**config.mk**
```make
export PLATFORM = ihp-sg13g2
export DESIGN_NAME = shift_cnt_ctrl
export DESIGN_NICKNAME = d
export VERILOG_FILES = /design/src/rtl/shift_cnt_ctrl.sv
export SDC_FILE = /design/constraint.sdc
export NUM_CORES = 1
export LEC_CHECK = 0
export BUFFER_PORTS_ARGS = -buffer_cell sg13g2_buf_2
export CORE_AREA = 20 20 83 86
export DETAILED_ROUTE_END_ITERATION = 8
export DIE_AREA = 0 0 103 106
export HOLD_SLACK_MARGIN = 0.15
export PLACE_DENSITY = 0.75
export SLEW_MARGIN = 5
export SYNTH_ARGS = -nofsm -noshare
export SYNTH_HDL_FRONTEND = slang
export SYNTH_SLANG_ARGS = --single-unit
```
**constraint.sdc**
```tcl
create_clock -name clk -period 1.3 [get_ports clk]
set_input_delay 0 -clock clk [delete_from_list [all_inputs] [get_ports clk]]
set_output_delay 0 -clock clk [all_outputs]
set_load 0.02 [all_outputs]
```
**src/rtl/shift_cnt_ctrl.sv**
```systemverilog
// Commanded ring/Johnson shift-register counter: runs a bounded or free-running
// sequence on start, with pause/stop control and done/wrap pulses.
module shift_cnt_ctrl #(
  parameter int N     = 4,
  parameter int STEPW = 8
) (
  input  logic             clk,
  input  logic             rst,
  input  logic             start,
  input  logic             stop,
  input  logic             pause,
  input  logic             mode,
  input  logic [N-1:0]     seed,
  input  logic [STEPW-1:0] num_steps,
  output logic [N-1:0]     cnt_out,
  output logic             busy,
  output logic             done,
  output logic             wrap
);

  localparam int PW = $clog2(2 * N);

  typedef enum logic [0:0] {
    IDLE = 1'b0,
    RUN  = 1'b1
  } state_t;

  state_t           state_r;
  logic [STEPW-1:0] remaining_r;
  logic [PW-1:0]    phase_r;
  logic             mode_r;

  logic [N-1:0]     load_s;
  logic [N-1:0]     shift_s;
  logic [PW-1:0]    phase_last_s;

  // Load value for a new run; an all-zero ring seed would never rotate anything visible.
  always_comb begin
    load_s = {N{1'b0}};
    if (mode == 1'b1) begin
      load_s = {N{1'b0}};
    end else if (seed == {N{1'b0}}) begin
      load_s = {{(N-1){1'b0}}, 1'b1};
    end else begin
      load_s = seed;
    end
  end

  // Next counter value and last phase of the period for the latched mode.
  always_comb begin
    shift_s      = {cnt_out[N-2:0], (mode_r ? ~cnt_out[N-1] : cnt_out[N-1])};
    phase_last_s = mode_r ? PW'(2 * N - 1) : PW'(N - 1);
  end

  // Sequencer: latches the command, steps the counter and raises the status pulses.
  always_ff @(posedge clk or negedge rst) begin
    if (!rst) begin
      state_r     <= IDLE;
      cnt_out     <= {N{1'b0}};
      busy        <= 1'b0;
      done        <= 1'b0;
      wrap        <= 1'b0;
      remaining_r <= {STEPW{1'b0}};
      phase_r     <= {PW{1'b0}};
      mode_r      <= 1'b0;
    end else begin
      done <= 1'b0;
      wrap <= 1'b0;
      case (state_r)
        IDLE: begin
          if (start) begin
            mode_r      <= mode;
            remaining_r <= num_steps;
            cnt_out     <= load_s;
            phase_r     <= {PW{1'b0}};
            state_r     <= RUN;
            busy        <= 1'b1;
          end
        end
        RUN: begin
          if (stop) begin
            state_r <= IDLE;
            busy    <= 1'b0;
          end else if (!pause) begin
            cnt_out <= shift_s;
            if (phase_r == phase_last_s) begin
              phase_r <= {PW{1'b0}};
              wrap    <= 1'b1;
            end else begin
              phase_r <= phase_r + PW'(1);
            end
            // A zero remaining count while running means a free-run.
            if (remaining_r != {STEPW{1'b0}}) begin
              remaining_r <= remaining_r - STEPW'(1);
              if (remaining_r == STEPW'(1)) begin
                state_r <= IDLE;
                busy    <= 1'b0;
                done    <= 1'b1;
              end
            end
          end
        end
        default: begin
          state_r <= IDLE;
          busy    <= 1'b0;
        end
      endcase
    end
  end

endmodule

```
==> results of run 1 <==
-- power breakdown --
group / internal (mW) / switching (mW)
logic: 0.187 / 0.193
clock network: 0.0764 / 0.120
registers: 1.02 / 0.105
total: 1.29 / 0.418
-- repair_timing --
action	4_1_cts	5_1_grt
endpoints found under the setup margin	0	0
hold buffers	20	0
hold endpoints to repair	22	0
-- flip-flops by register name, summed over array words and instances (netlist names) --
| name | count |
|---|---|
| done | 1 |
| cnt_out | 4 |
| phase_r | 3 |
| mode_r | 1 |
| busy | 1 |
| state_r | 1 |
| remaining_r | 8 |
| wrap | 1 |
-- routing by layer --
layer | up-vias | part of all wire, % | routed length (µm)
Metal5 | - | 0 | 0
Metal2 | 472 | 56 | 2270
Metal3 | 43 | 40 | 1630
Metal1 | 556 | - | -
Metal4 | 0 | 3.6 | 147
-- cells by family (layout without fill, tap and decap cells) --
logic type | after synthesis | count (layout) | share of synthesized area (%)
simple gates | 55 | 55 | 24.9
xor+xnor | 4 | 4 | 2.96
mux | 1 | 1 | 0.926
flops | 20 | 20 | 50.0
compound gates | 33 | 33 | 16.7
buf+inv | 11 | 63 | 4.45
-- placed cells by master, fill, tap and decap left out --
cell type,count
nor2_1,11
a22oi_1,9
nor3_1,7
nand2b_2,1
or3_1,1
dfrbpq_1,20
buf_1,5
nand3_1,3
dlygate4sd3_1,20
a21o_1,2
and2_1,1
a221oi_1,1
nor4_2,1
buf_2,31
nand2_1,19
inv_1,7
xnor2_1,2
a21oi_1,5
xor2_1,2
mux2_1,1
nor4_1,2
nand4_1,2
nand2b_1,2
nand3b_1,1
o21ai_1,16
or4_1,2
nor2b_1,2
-- final cells by class --
type | instances | area (µm²)
fill | 195 | 1220
sequential | 20 | 980
multi-input combinational | 93 | 893
timing repair buffer | 51 | 599
clock buffer | 5 | 45.4
inverter | 7 | 38.1
-- worst min-delay path: cells and delay by family --
family / cells / cell delay (ns)
AOI/OAI and AO/OA: 2 / 0.13
buffers and inverters: 1 / 0.09
and+or+nand+nor: 1 / 0.11
-- worst paths after layout --
check                      slack, ns      startpoint              to  cells after the start
setup / recovery                0.02    num_steps[5]  remaining_r[5]                      8
hold / removal                  0.19           start  remaining_r[2]                      4
setup reg to reg                0.20  remaining_r[0]  remaining_r[5]                      4
hold reg to reg                 0.31      cnt_out[2]      cnt_out[2]                      2
max in group asynchronous       0.61             rst  remaining_r[1]                      3
min in group asynchronous       0.39             rst            wrap                      2
-- stage by stage --
stage / total power, mW / util [%]
detailed placement: 1.47 / 57.8
global route: 1.79 / 67.7
global placement: 1.46 / 57.8
floorplan: 1.35 / -
CTS: 1.70 / 67.7
finish: 1.71 / 67.7
==> flow_metrics.env, run 1 <==
export IMPL_crit_slowest_cell="dlygate4sd3_1"
export IMPL_fin_nets=196
export IMPL_dpl_cell_area_mm2=0.00218
export IMPL_fin_cells=176
export IMPL_globalplace_congestion=0.472
export IMPL_clockRootBuffer="buf_2"
export IMPL_syn_area_per_cell_um2=15.8
export IMPL_drtIter0Drc=125
export IMPL_crit_required_ns=1.37
export IMPL_dp_cells=151
export IMPL_syn_to_final_growth_pct=30.4
export IMPL_synth_warnings=1
export IMPL_outcome="finished clean"
export IMPL_cp_end_kind="flip-flop"
export IMPL_synth_common_cells="20 x dfrbpq_1, 19 x nand2_1, 16 x o21ai_1, 11 x nor2_1, 9 x a22oi_1"
export IMPL_drc_errors=0
export IMPL_total_leakage_power_nw=91.0
export IMPL_cts_max_level=2
export IMPL_via_per_inst=6.09
export IMPL_drv_fanout=0
export IMPL_maxSlewViolCount=0
export IMPL_grt_max_degree=9
export IMPL_fin_crit_sh_pct=98.2
export IMPL_holdWs_ns=0.186
export IMPL_port_buffers=24
export IMPL_fmax_mhz=783
export IMPL_clock_sinks=20
export IMPL_critPathBufInv=4
export IMPL_crit_top_cell="dlygate4sd3_1"
export IMPL_netlist_area_mm2=0.00196
export IMPL_grt_use_metal3_pct=7.90
export IMPL_wl_per_cell_um=23.0
export IMPL_synth_top_area_share_pct=50.0
export IMPL_p_per_area_mw_per_mm2=668
export IMPL_critPathMaxFanout=1
export IMPL_min_path_type="in -> reg"
export IMPL_yosys_top_cells_area="dfrbpq_1 50%, o21ai_1 7.4%, nand2_1 7.0%"
export IMPL_wl_um=4040
export IMPL_antenna_left=0
export IMPL_drt_pre_antenna_iters=4
export IMPL_dpl_worst_slack_ns=0.236
export IMPL_tapcell_inserted=0
export IMPL_clk_pin_slew_worst_paths_ns=0.06
export IMPL_synth_seq_cells=20
export IMPL_grt_busiest_layer="Metal2"
export IMPL_initial_utilization_pct=51.9
export IMPL_cts_tree="done"
export IMPL_row_count=16
export IMPL_dieArea_mm2=0.0109
export IMPL_die_w_um=103
export IMPL_synth_nets=142
export IMPL_dieHeight_um=106
export IMPL_routed_via_count=1071
export IMPL_period_needed_ns=1.28
export IMPL_fp_coreArea_mm2=0.00377
export IMPL_relSlewSlack_pct=88.0
export IMPL_grt_overflow_total=0
export IMPL_antennaDiodeCount=0
export IMPL_clock_skew_final_ns=0.00710
export IMPL_fin_ws_ns=0.0228
export IMPL_synth_ff_type="dfrbpq_1"
export IMPL_syn_inst=124
export IMPL_design_area_mm2=0.00255
export IMPL_use_metal4_pct=0
export IMPL_seq_area_frac_synth_pct=50.0
export IMPL_cp_top_family="buffers and inverters"
export IMPL_cts_buffers=5
export IMPL_first_global_vias=1112
export IMPL_rsz0062_at_grt="no"
export IMPL_critical_path_max_stage_delay_ns=0.39
export IMPL_fin_tns_setup_ns=0
export IMPL_yosysTopAreaCell="dfrbpq_1"
export IMPL_postCtsSetupBuffers=0
export IMPL_use_metal2_pct=15.7
export IMPL_worstSetupPathType="in -> reg"
export IMPL_antenna_found_initial=0
export IMPL_vdd_drop_max_uv=4160
export IMPL_tightest_slew_ns=0.300
export IMPL_critPathArrivalTime_ns=1.35
export IMPL_drive_above_1_share_pct=18.8
export IMPL_crit_chain="dlygate4sd3_1 > buf_2 > nand2_1 > dlygate4sd3_1 > o21ai_1 > dlygate4sd3_1 > nor2_1 > a21oi_1"
export IMPL_ctsResizeCount=0
export IMPL_yosysMostFrequentCell="dfrbpq_1"
export IMPL_dp_hpwl_um=3020
export IMPL_cts_path_max_buffers=2
export IMPL_grt_pass1_wl_um=6730
export IMPL_synthDistinctLibCells=27
export IMPL_maxCapViolations=0
export IMPL_setup_viol_count_final=0
export IMPL_start_kind="primary input"
export IMPL_ios=25
export IMPL_report_final_hold_viol_count=0
export IMPL_grt_total_usage_pct=5.60
export IMPL_clk_latency_ns=0.19
(Power assumes the default switching activity.)
==> run 2: changes to the inputs <==
--- a/config.mk
+++ b/config.mk
@@ -6,11 +6,11 @@
 export NUM_CORES = 1
 export LEC_CHECK = 0
 export BUFFER_PORTS_ARGS = -buffer_cell sg13g2_buf_2
-export CORE_AREA = 20 20 83 86
+export CORE_MARGIN = 20
+export CORE_UTILIZATION = 49
 export DETAILED_ROUTE_END_ITERATION = 8
-export DIE_AREA = 0 0 103 106
 export HOLD_SLACK_MARGIN = 0.15
-export PLACE_DENSITY = 0.75
+export PLACE_DENSITY = 0.77
 export SLEW_MARGIN = 5
 export SYNTH_ARGS = -nofsm -noshare
 export SYNTH_HDL_FRONTEND = slang
==> constraint.sdc (replaced) <==
create_clock -name clk -period 1 [get_ports clk]
set_input_delay 0 -clock clk [delete_from_list [all_inputs] [get_ports clk]]
set_output_delay 0 -clock clk [all_outputs]
set_load 0.02 [all_outputs]
==> run 2 against run 1 <==
Largest cell class unchanged. Via count up 14%. Largest power group unchanged. Critical path depth unchanged. Utilization up 3.6 points. Cell area up 6.1%. Worst setup slack worse by 0.034 ns. Final cell count up 9.7%. Flip-flop and latch count unchanged. The run now ends with setup timing unresolved. Sequential power up 27%.
==> flow_metrics.env, run 2 (synthesized netlist as in run 1, its figures left out) <==
export IMPL_antenna_found_initial=0
export IMPL_clock_sinks=20
export IMPL_antenna_left=0
export IMPL_vdd_drop_max_uv=5200
export IMPL_fin_nets=213
export IMPL_clk_latency_ns=0.20
export IMPL_critPathArrivalTime_ns=1.09
export IMPL_final_util_pct=71.3
export IMPL_dieHeight_um=103
export IMPL_clock_skew_final_ns=0.00999
export IMPL_grt_max_degree=9
export IMPL_maxCapViolations=0
export IMPL_reg2reg_depth=6
export IMPL_largest_reg_flops=8
export IMPL_dp_cells=164
export IMPL_total_leakage_power_nw=89.9
export IMPL_fmax_mhz=989
export IMPL_drc_errors=0
export IMPL_maxSlewViolCount=0
export IMPL_cts_buffers=5
export IMPL_fin_cells=193
export IMPL_fin_ws_ns=-0.0110
export IMPL_rsz0062_at_grt="yes"
export IMPL_min_path_type="reg -> reg"
export IMPL_largest_register="remaining_r"
export IMPL_report_final_hold_viol_count=0
export IMPL_grt_total_usage_pct=6.22
export IMPL_cp_endpoint="remaining_r[0]"
export IMPL_dieArea_mm2=0.0107
export IMPL_fin_crit_sh_pct=101
export IMPL_top_regs="remaining_r: 8 flops, cnt_out: 4 flops, phase_r: 3 flops"
export IMPL_ios=25
export IMPL_wl_per_cell_um=24.1
export IMPL_first_global_vias=1133
export IMPL_p_per_area_mw_per_mm2=856
export IMPL_ff2ff_setup_slack_ns=0.05
export IMPL_clockRootBuffer="buf_2"
export IMPL_port_buffers=24
export IMPL_grt_pass1_wl_um=7190
export IMPL_violations="setup timing"
export IMPL_drtIter0Drc=110
export IMPL_start_kind="primary input"
export IMPL_tapcell_inserted=0
export IMPL_die_w_um=103
export IMPL_clk_pin_slew_worst_paths_ns=0.07
export IMPL_period_needed_ns=1.01
export IMPL_via_per_inst=6.33
export IMPL_grt_overflow_total=0
export IMPL_cts_tree="done"
export IMPL_syn_to_final_growth_pct=38.3
export IMPL_final_common_cell="buf_2"
export IMPL_wl_um=4640
export IMPL_crit_required_ns=1.08
export IMPL_cts_max_level=2
export IMPL_dp_hpwl_um=3310
export IMPL_drv_fanout=0
export IMPL_final_cell_mix="34 x buf_2, 20 x buf_1, 18 x nand2_1, 18 x dfrbpq_1, 18 x dlygate4sd3_1"
export IMPL_rr_startpoint="state_r"
export IMPL_antennaDiodeCount=0
export IMPL_cp_end_kind="flip-flop"
export IMPL_dpl_cell_area_mm2=0.00228
export IMPL_drive_above_1_share_pct=23.3
export IMPL_cts_path_max_buffers=2
export IMPL_setup_viol_count_final=1
export IMPL_outcome="complete, but fails checks"
export IMPL_tightest_slew_ns=0.221
export IMPL_initial_utilization_pct=51.5
export IMPL_row_count=16
export IMPL_globalplace_congestion=0.473
export IMPL_critPathMaxFanout=5
export IMPL_design_area_mm2=0.00271
export IMPL_holdWs_ns=0.310
export IMPL_r2r_end="remaining_r[0]"
export IMPL_crit_start="stop"
export IMPL_drt_pre_antenna_iters=4
export IMPL_worstSetupPathType="in -> reg"
export IMPL_routed_via_count=1222
export IMPL_fp_coreArea_mm2=0.00380
export IMPL_relSlewSlack_pct=91.2
## run 2: report_power, final
part | switching, mW | total (mW) | internal (mW)
Clock | 0.171 | 0.271 | 0.0996
Combinational | 0.339 | 0.614 | 0.275
Sequential | 0.102 | 1.43 | 1.33
## run 2: how the worst min path moves through the flow
stage                     depth (start not counted)  slack [ns]        endpoint         start
after floorplan                                   0         0.1            busy           rst
after global placement                            3        0.17  remaining_r[7]  num_steps[7]
after detailed placement                          3        0.17  remaining_r[7]  num_steps[7]
after CTS                                         2        0.31      cnt_out[1]    cnt_out[1]
after global routing                              4        0.32  remaining_r[7]  num_steps[7]
final                                             2        0.31      cnt_out[1]    cnt_out[1]
## run 2: critical path, cell delays in order
cell and delay, ns:
dlygate4sd3_1 0.36, buf_2 0.09, nand2b_2 0.15, o21ai_1 0.15, buf_2 0.13, buf_1 0.10, nor2_1 0.04, a21oi_1 0.06
## run 2: repair_timing
action / 4_1_cts / 5_1_grt
setup endpoints to repair: 1 / 16
setup buffers: 0 / 6
hold buffers: 18 / 0
hold endpoints to repair: 23 / 0
pin swaps: 0 / 10
resized for setup: 1 / 11
## run 2: routing by layer
metal / part of all wire (%) / routed length (µm) / GRT usage, % / vias to the layer above
Metal1: - / - / - / 593
Metal2: 53 / 2450 / 17.1 / 559
Metal3: 40 / 1870 / 8.72 / 70
Metal4: 7.0 / 325 / 0.184 / 0
Metal5: 0 / 0 / 0 / -
## run 2: final cells by class
class	count	area, µm²
Fill cell	160	1090
Multi-Input combinational cell	93	927
Inverter	7	38.1
Timing Repair Buffer	68	717
Sequential cell	20	983
Clock buffer	5	45.4
## run 2: through the flow
stage / power [mW] / setup TNS (ns) / setup slack, ns
after floorplan: 1.76 / 0 / 0.0337
after global placement: 1.94 / 0 / 0.0344
after detailed placement: 1.97 / 0 / 0.0165
after CTS: 2.28 / 0 / 0.0129
after global routing: 2.43 / -0.0946 / -0.0332
final: 2.32 / -0.0110 / -0.0110
==> run 3: changes to the inputs <==
--- a/config.mk
+++ b/config.mk
@@ -6,11 +6,13 @@
 export NUM_CORES = 1
 export LEC_CHECK = 0
 export BUFFER_PORTS_ARGS = -buffer_cell sg13g2_buf_2
+export CELL_PAD_IN_SITES_DETAIL_PLACEMENT = 1
+export CELL_PAD_IN_SITES_GLOBAL_PLACEMENT = 1
 export CORE_MARGIN = 20
-export CORE_UTILIZATION = 49
+export CORE_UTILIZATION = 38
 export DETAILED_ROUTE_END_ITERATION = 8
 export HOLD_SLACK_MARGIN = 0.15
-export PLACE_DENSITY = 0.77
+export PLACE_DENSITY_LB_ADDON = 0.1
 export SLEW_MARGIN = 5
 export SYNTH_ARGS = -nofsm -noshare
 export SYNTH_HDL_FRONTEND = slang
==> run 3 against run 2 <==
The run now ends clean. Utilization decreased by 15 points. Clock power increased by 36%. Critical path depth decreased by 3. Flip-flop and latch count unchanged. Clock-buffer cell count unchanged. Combinational power increased by 1%. Sequential power about the same. Clock skew decreased by 0.0051 ns. First-iteration DRC count decreased by 54%. Largest cell class unchanged. Highest routed layer unchanged.
==> flow_metrics.env, run 3 (synthesized netlist as in run 1, its figures left out) <==
export IMPL_maxCapViolations=0
export IMPL_start_kind="flip-flop"
export IMPL_largest_reg_flops=8
export IMPL_cts_tree="done"
export IMPL_period_needed_ns=0.977
export IMPL_row_count=18
export IMPL_final_common_cell="buf_2"
export IMPL_outcome="finished clean"
export IMPL_p_per_area_mw_per_mm2=887
export IMPL_min_path_type="in -> reg"
export IMPL_via_per_inst=5.84
export IMPL_dieHeight_um=112
export IMPL_clk_pin_slew_worst_paths_ns=0.04
export IMPL_p_seq_share_pct=59.1
export IMPL_grt_total_usage_pct=5.72
export IMPL_fin_ws_ns=0.0231
export IMPL_cts_max_level=2
export IMPL_critPathArrivalTime_ns=1.04
export IMPL_ff2ff_setup_slack_ns=0.02
export IMPL_antenna_found_initial=0
export IMPL_dpl_cell_area_mm2=0.00231
export IMPL_grt_pass1_wl_um=7870
export IMPL_final_util_pct=56.1
export IMPL_grt_overflow_total=0
export IMPL_relSlewSlack_pct=91.1
export IMPL_rsz0062_at_grt="yes"
export IMPL_wl_um=5020
export IMPL_first_global_vias=1238
export IMPL_switching_share_pct=25.7
export IMPL_holdWs_ns=0.182
export IMPL_report_final_hold_viol_count=0
export IMPL_syn_to_final_growth_pct=39.3
export IMPL_fillers=351
export IMPL_dpl_worst_slack_ns=-0.0314
export IMPL_pwr_share_comb_pct=25.7
export IMPL_cts_buffers=5
export IMPL_clock_sinks=20
export IMPL_setup_viol_count_final=0
export IMPL_drtIter0Drc=51
export IMPL_fin_crit_sh_pct=97.7
export IMPL_tightest_slew_ns=0.224
export IMPL_largest_register="remaining_r"
export IMPL_antenna_left=0
export IMPL_drc_errors=0
export IMPL_vdd_drop_max_uv=8890
export IMPL_final_cell_mix="27 x buf_2, 26 x buf_1, 18 x nand2_1, 18 x dfrbpq_1, 17 x dlygate4sd3_1"
export IMPL_p_clk_share_pct=15.2
export IMPL_clock_skew_final_ns=0.00494
export IMPL_wl_per_cell_um=25.7
export IMPL_drv_fanout=0
export IMPL_critPathMaxFanout=4
export IMPL_ios=25
export IMPL_port_buffers=24
export IMPL_p_int_mw=1.80
export IMPL_fmax_mhz=1020
export IMPL_top_regs="remaining_r: 8 flops, cnt_out: 4 flops, phase_r: 3 flops"
export IMPL_cp_end_kind="flip-flop"
export IMPL_cts_path_max_buffers=2
export IMPL_total_leakage_power_nw=131
export IMPL_crit_required_ns=1.07
export IMPL_maxSlewViolCount=0
export IMPL_drive_above_1_share_pct=21.5
export IMPL_clockRootBuffer="buf_4"
export IMPL_dieArea_mm2=0.0125
export IMPL_drt_pre_antenna_iters=4
export IMPL_die_w_um=112
export IMPL_worstSetupPathType="reg -> reg"
export IMPL_clk_latency_ns=0.19
export IMPL_fp_coreArea_mm2=0.00487
export IMPL_dp_hpwl_um=3740
export IMPL_tapcell_inserted=0
export IMPL_fin_nets=215
export IMPL_antennaDiodeCount=0
export IMPL_globalplace_congestion=0.486
export IMPL_initial_utilization_pct=40.3
export IMPL_routed_via_count=1138
export IMPL_switchingPower_mw=0.624
export IMPL_design_area_mm2=0.00273
export IMPL_fin_tns_setup_ns=0
export IMPL_grt_max_degree=9
==> run 3: stage by stage <==
step | power (mW) | instances
2_1_floorplan | 1.76 | 124
3_3_place_gp | 1.97 | 169
3_5_place_dp | 2.00 | 169
4_1_cts | 2.41 | 190
5_1_grt | 2.55 | 195
6_report | 2.42 | 195
==> run 3: cell type report <==
| type | instances | area, µm² | share of cell area, % |
|---|---|---|---|
| repair buffers | 70 | 711 | 26.1 |
| multi-input cells | 93 | 924 | 33.8 |
| inverters | 7 | 38.1 | 1.40 |
| clock buffers | 5 | 72.6 | 2.66 |
| flip-flops and latches | 20 | 983 | 36.0 |
==> run 3: worst max-delay path: stages, from the launching register on <==
cell	delay (ns)
dfrbpq_2	0.20
nor4_2	0.23
nand3_1	0.21
buf_1	0.12
nand2_1	0.04
nand3_1	0.06
==> run 3: power groups by stage <==
stage               Clock (mW)  Combinational, mW  Sequential (mW)
floorplan                    0              0.279             1.48
global placement             0              0.532             1.43
detailed placement           0              0.556             1.44
CTS                      0.379              0.599             1.43
global route             0.415              0.690             1.45
finish                   0.368              0.622             1.43
==> run 3: final timing paths <==
| kind | start | end | cells past startpoint |
|---|---|---|---|
| setup / recovery | remaining_r[5] | remaining_r[1] | 5 |
| setup reg to reg | remaining_r[5] | remaining_r[1] | 5 |
| hold reg to reg | busy | busy | 2 |
| hold / removal | start | phase_r[0] | 4 |
| min in group asynchronous | rst | done | 2 |
| max in group asynchronous | rst | remaining_r[3] | 3 |
==> run 3: what timing repair did <==
action | 4_1_cts | 5_1_grt
resized for setup | 1 | 7
hold buffers | 16 | 1
endpoints found under the hold margin | 22 | 1
pin swaps | 0 | 6
setup buffers | 0 | 4
setup endpoints to repair | 3 | 13
==> run 3: layer usage <==
| layer | track usage (%) | wire length, µm |
|---|---|---|
| Metal2 | 15.1 | 2890 |
| Metal3 | 8.61 | 2110 |
| Metal4 | 0 | 20 |
| Metal5 | 0 | 0 |
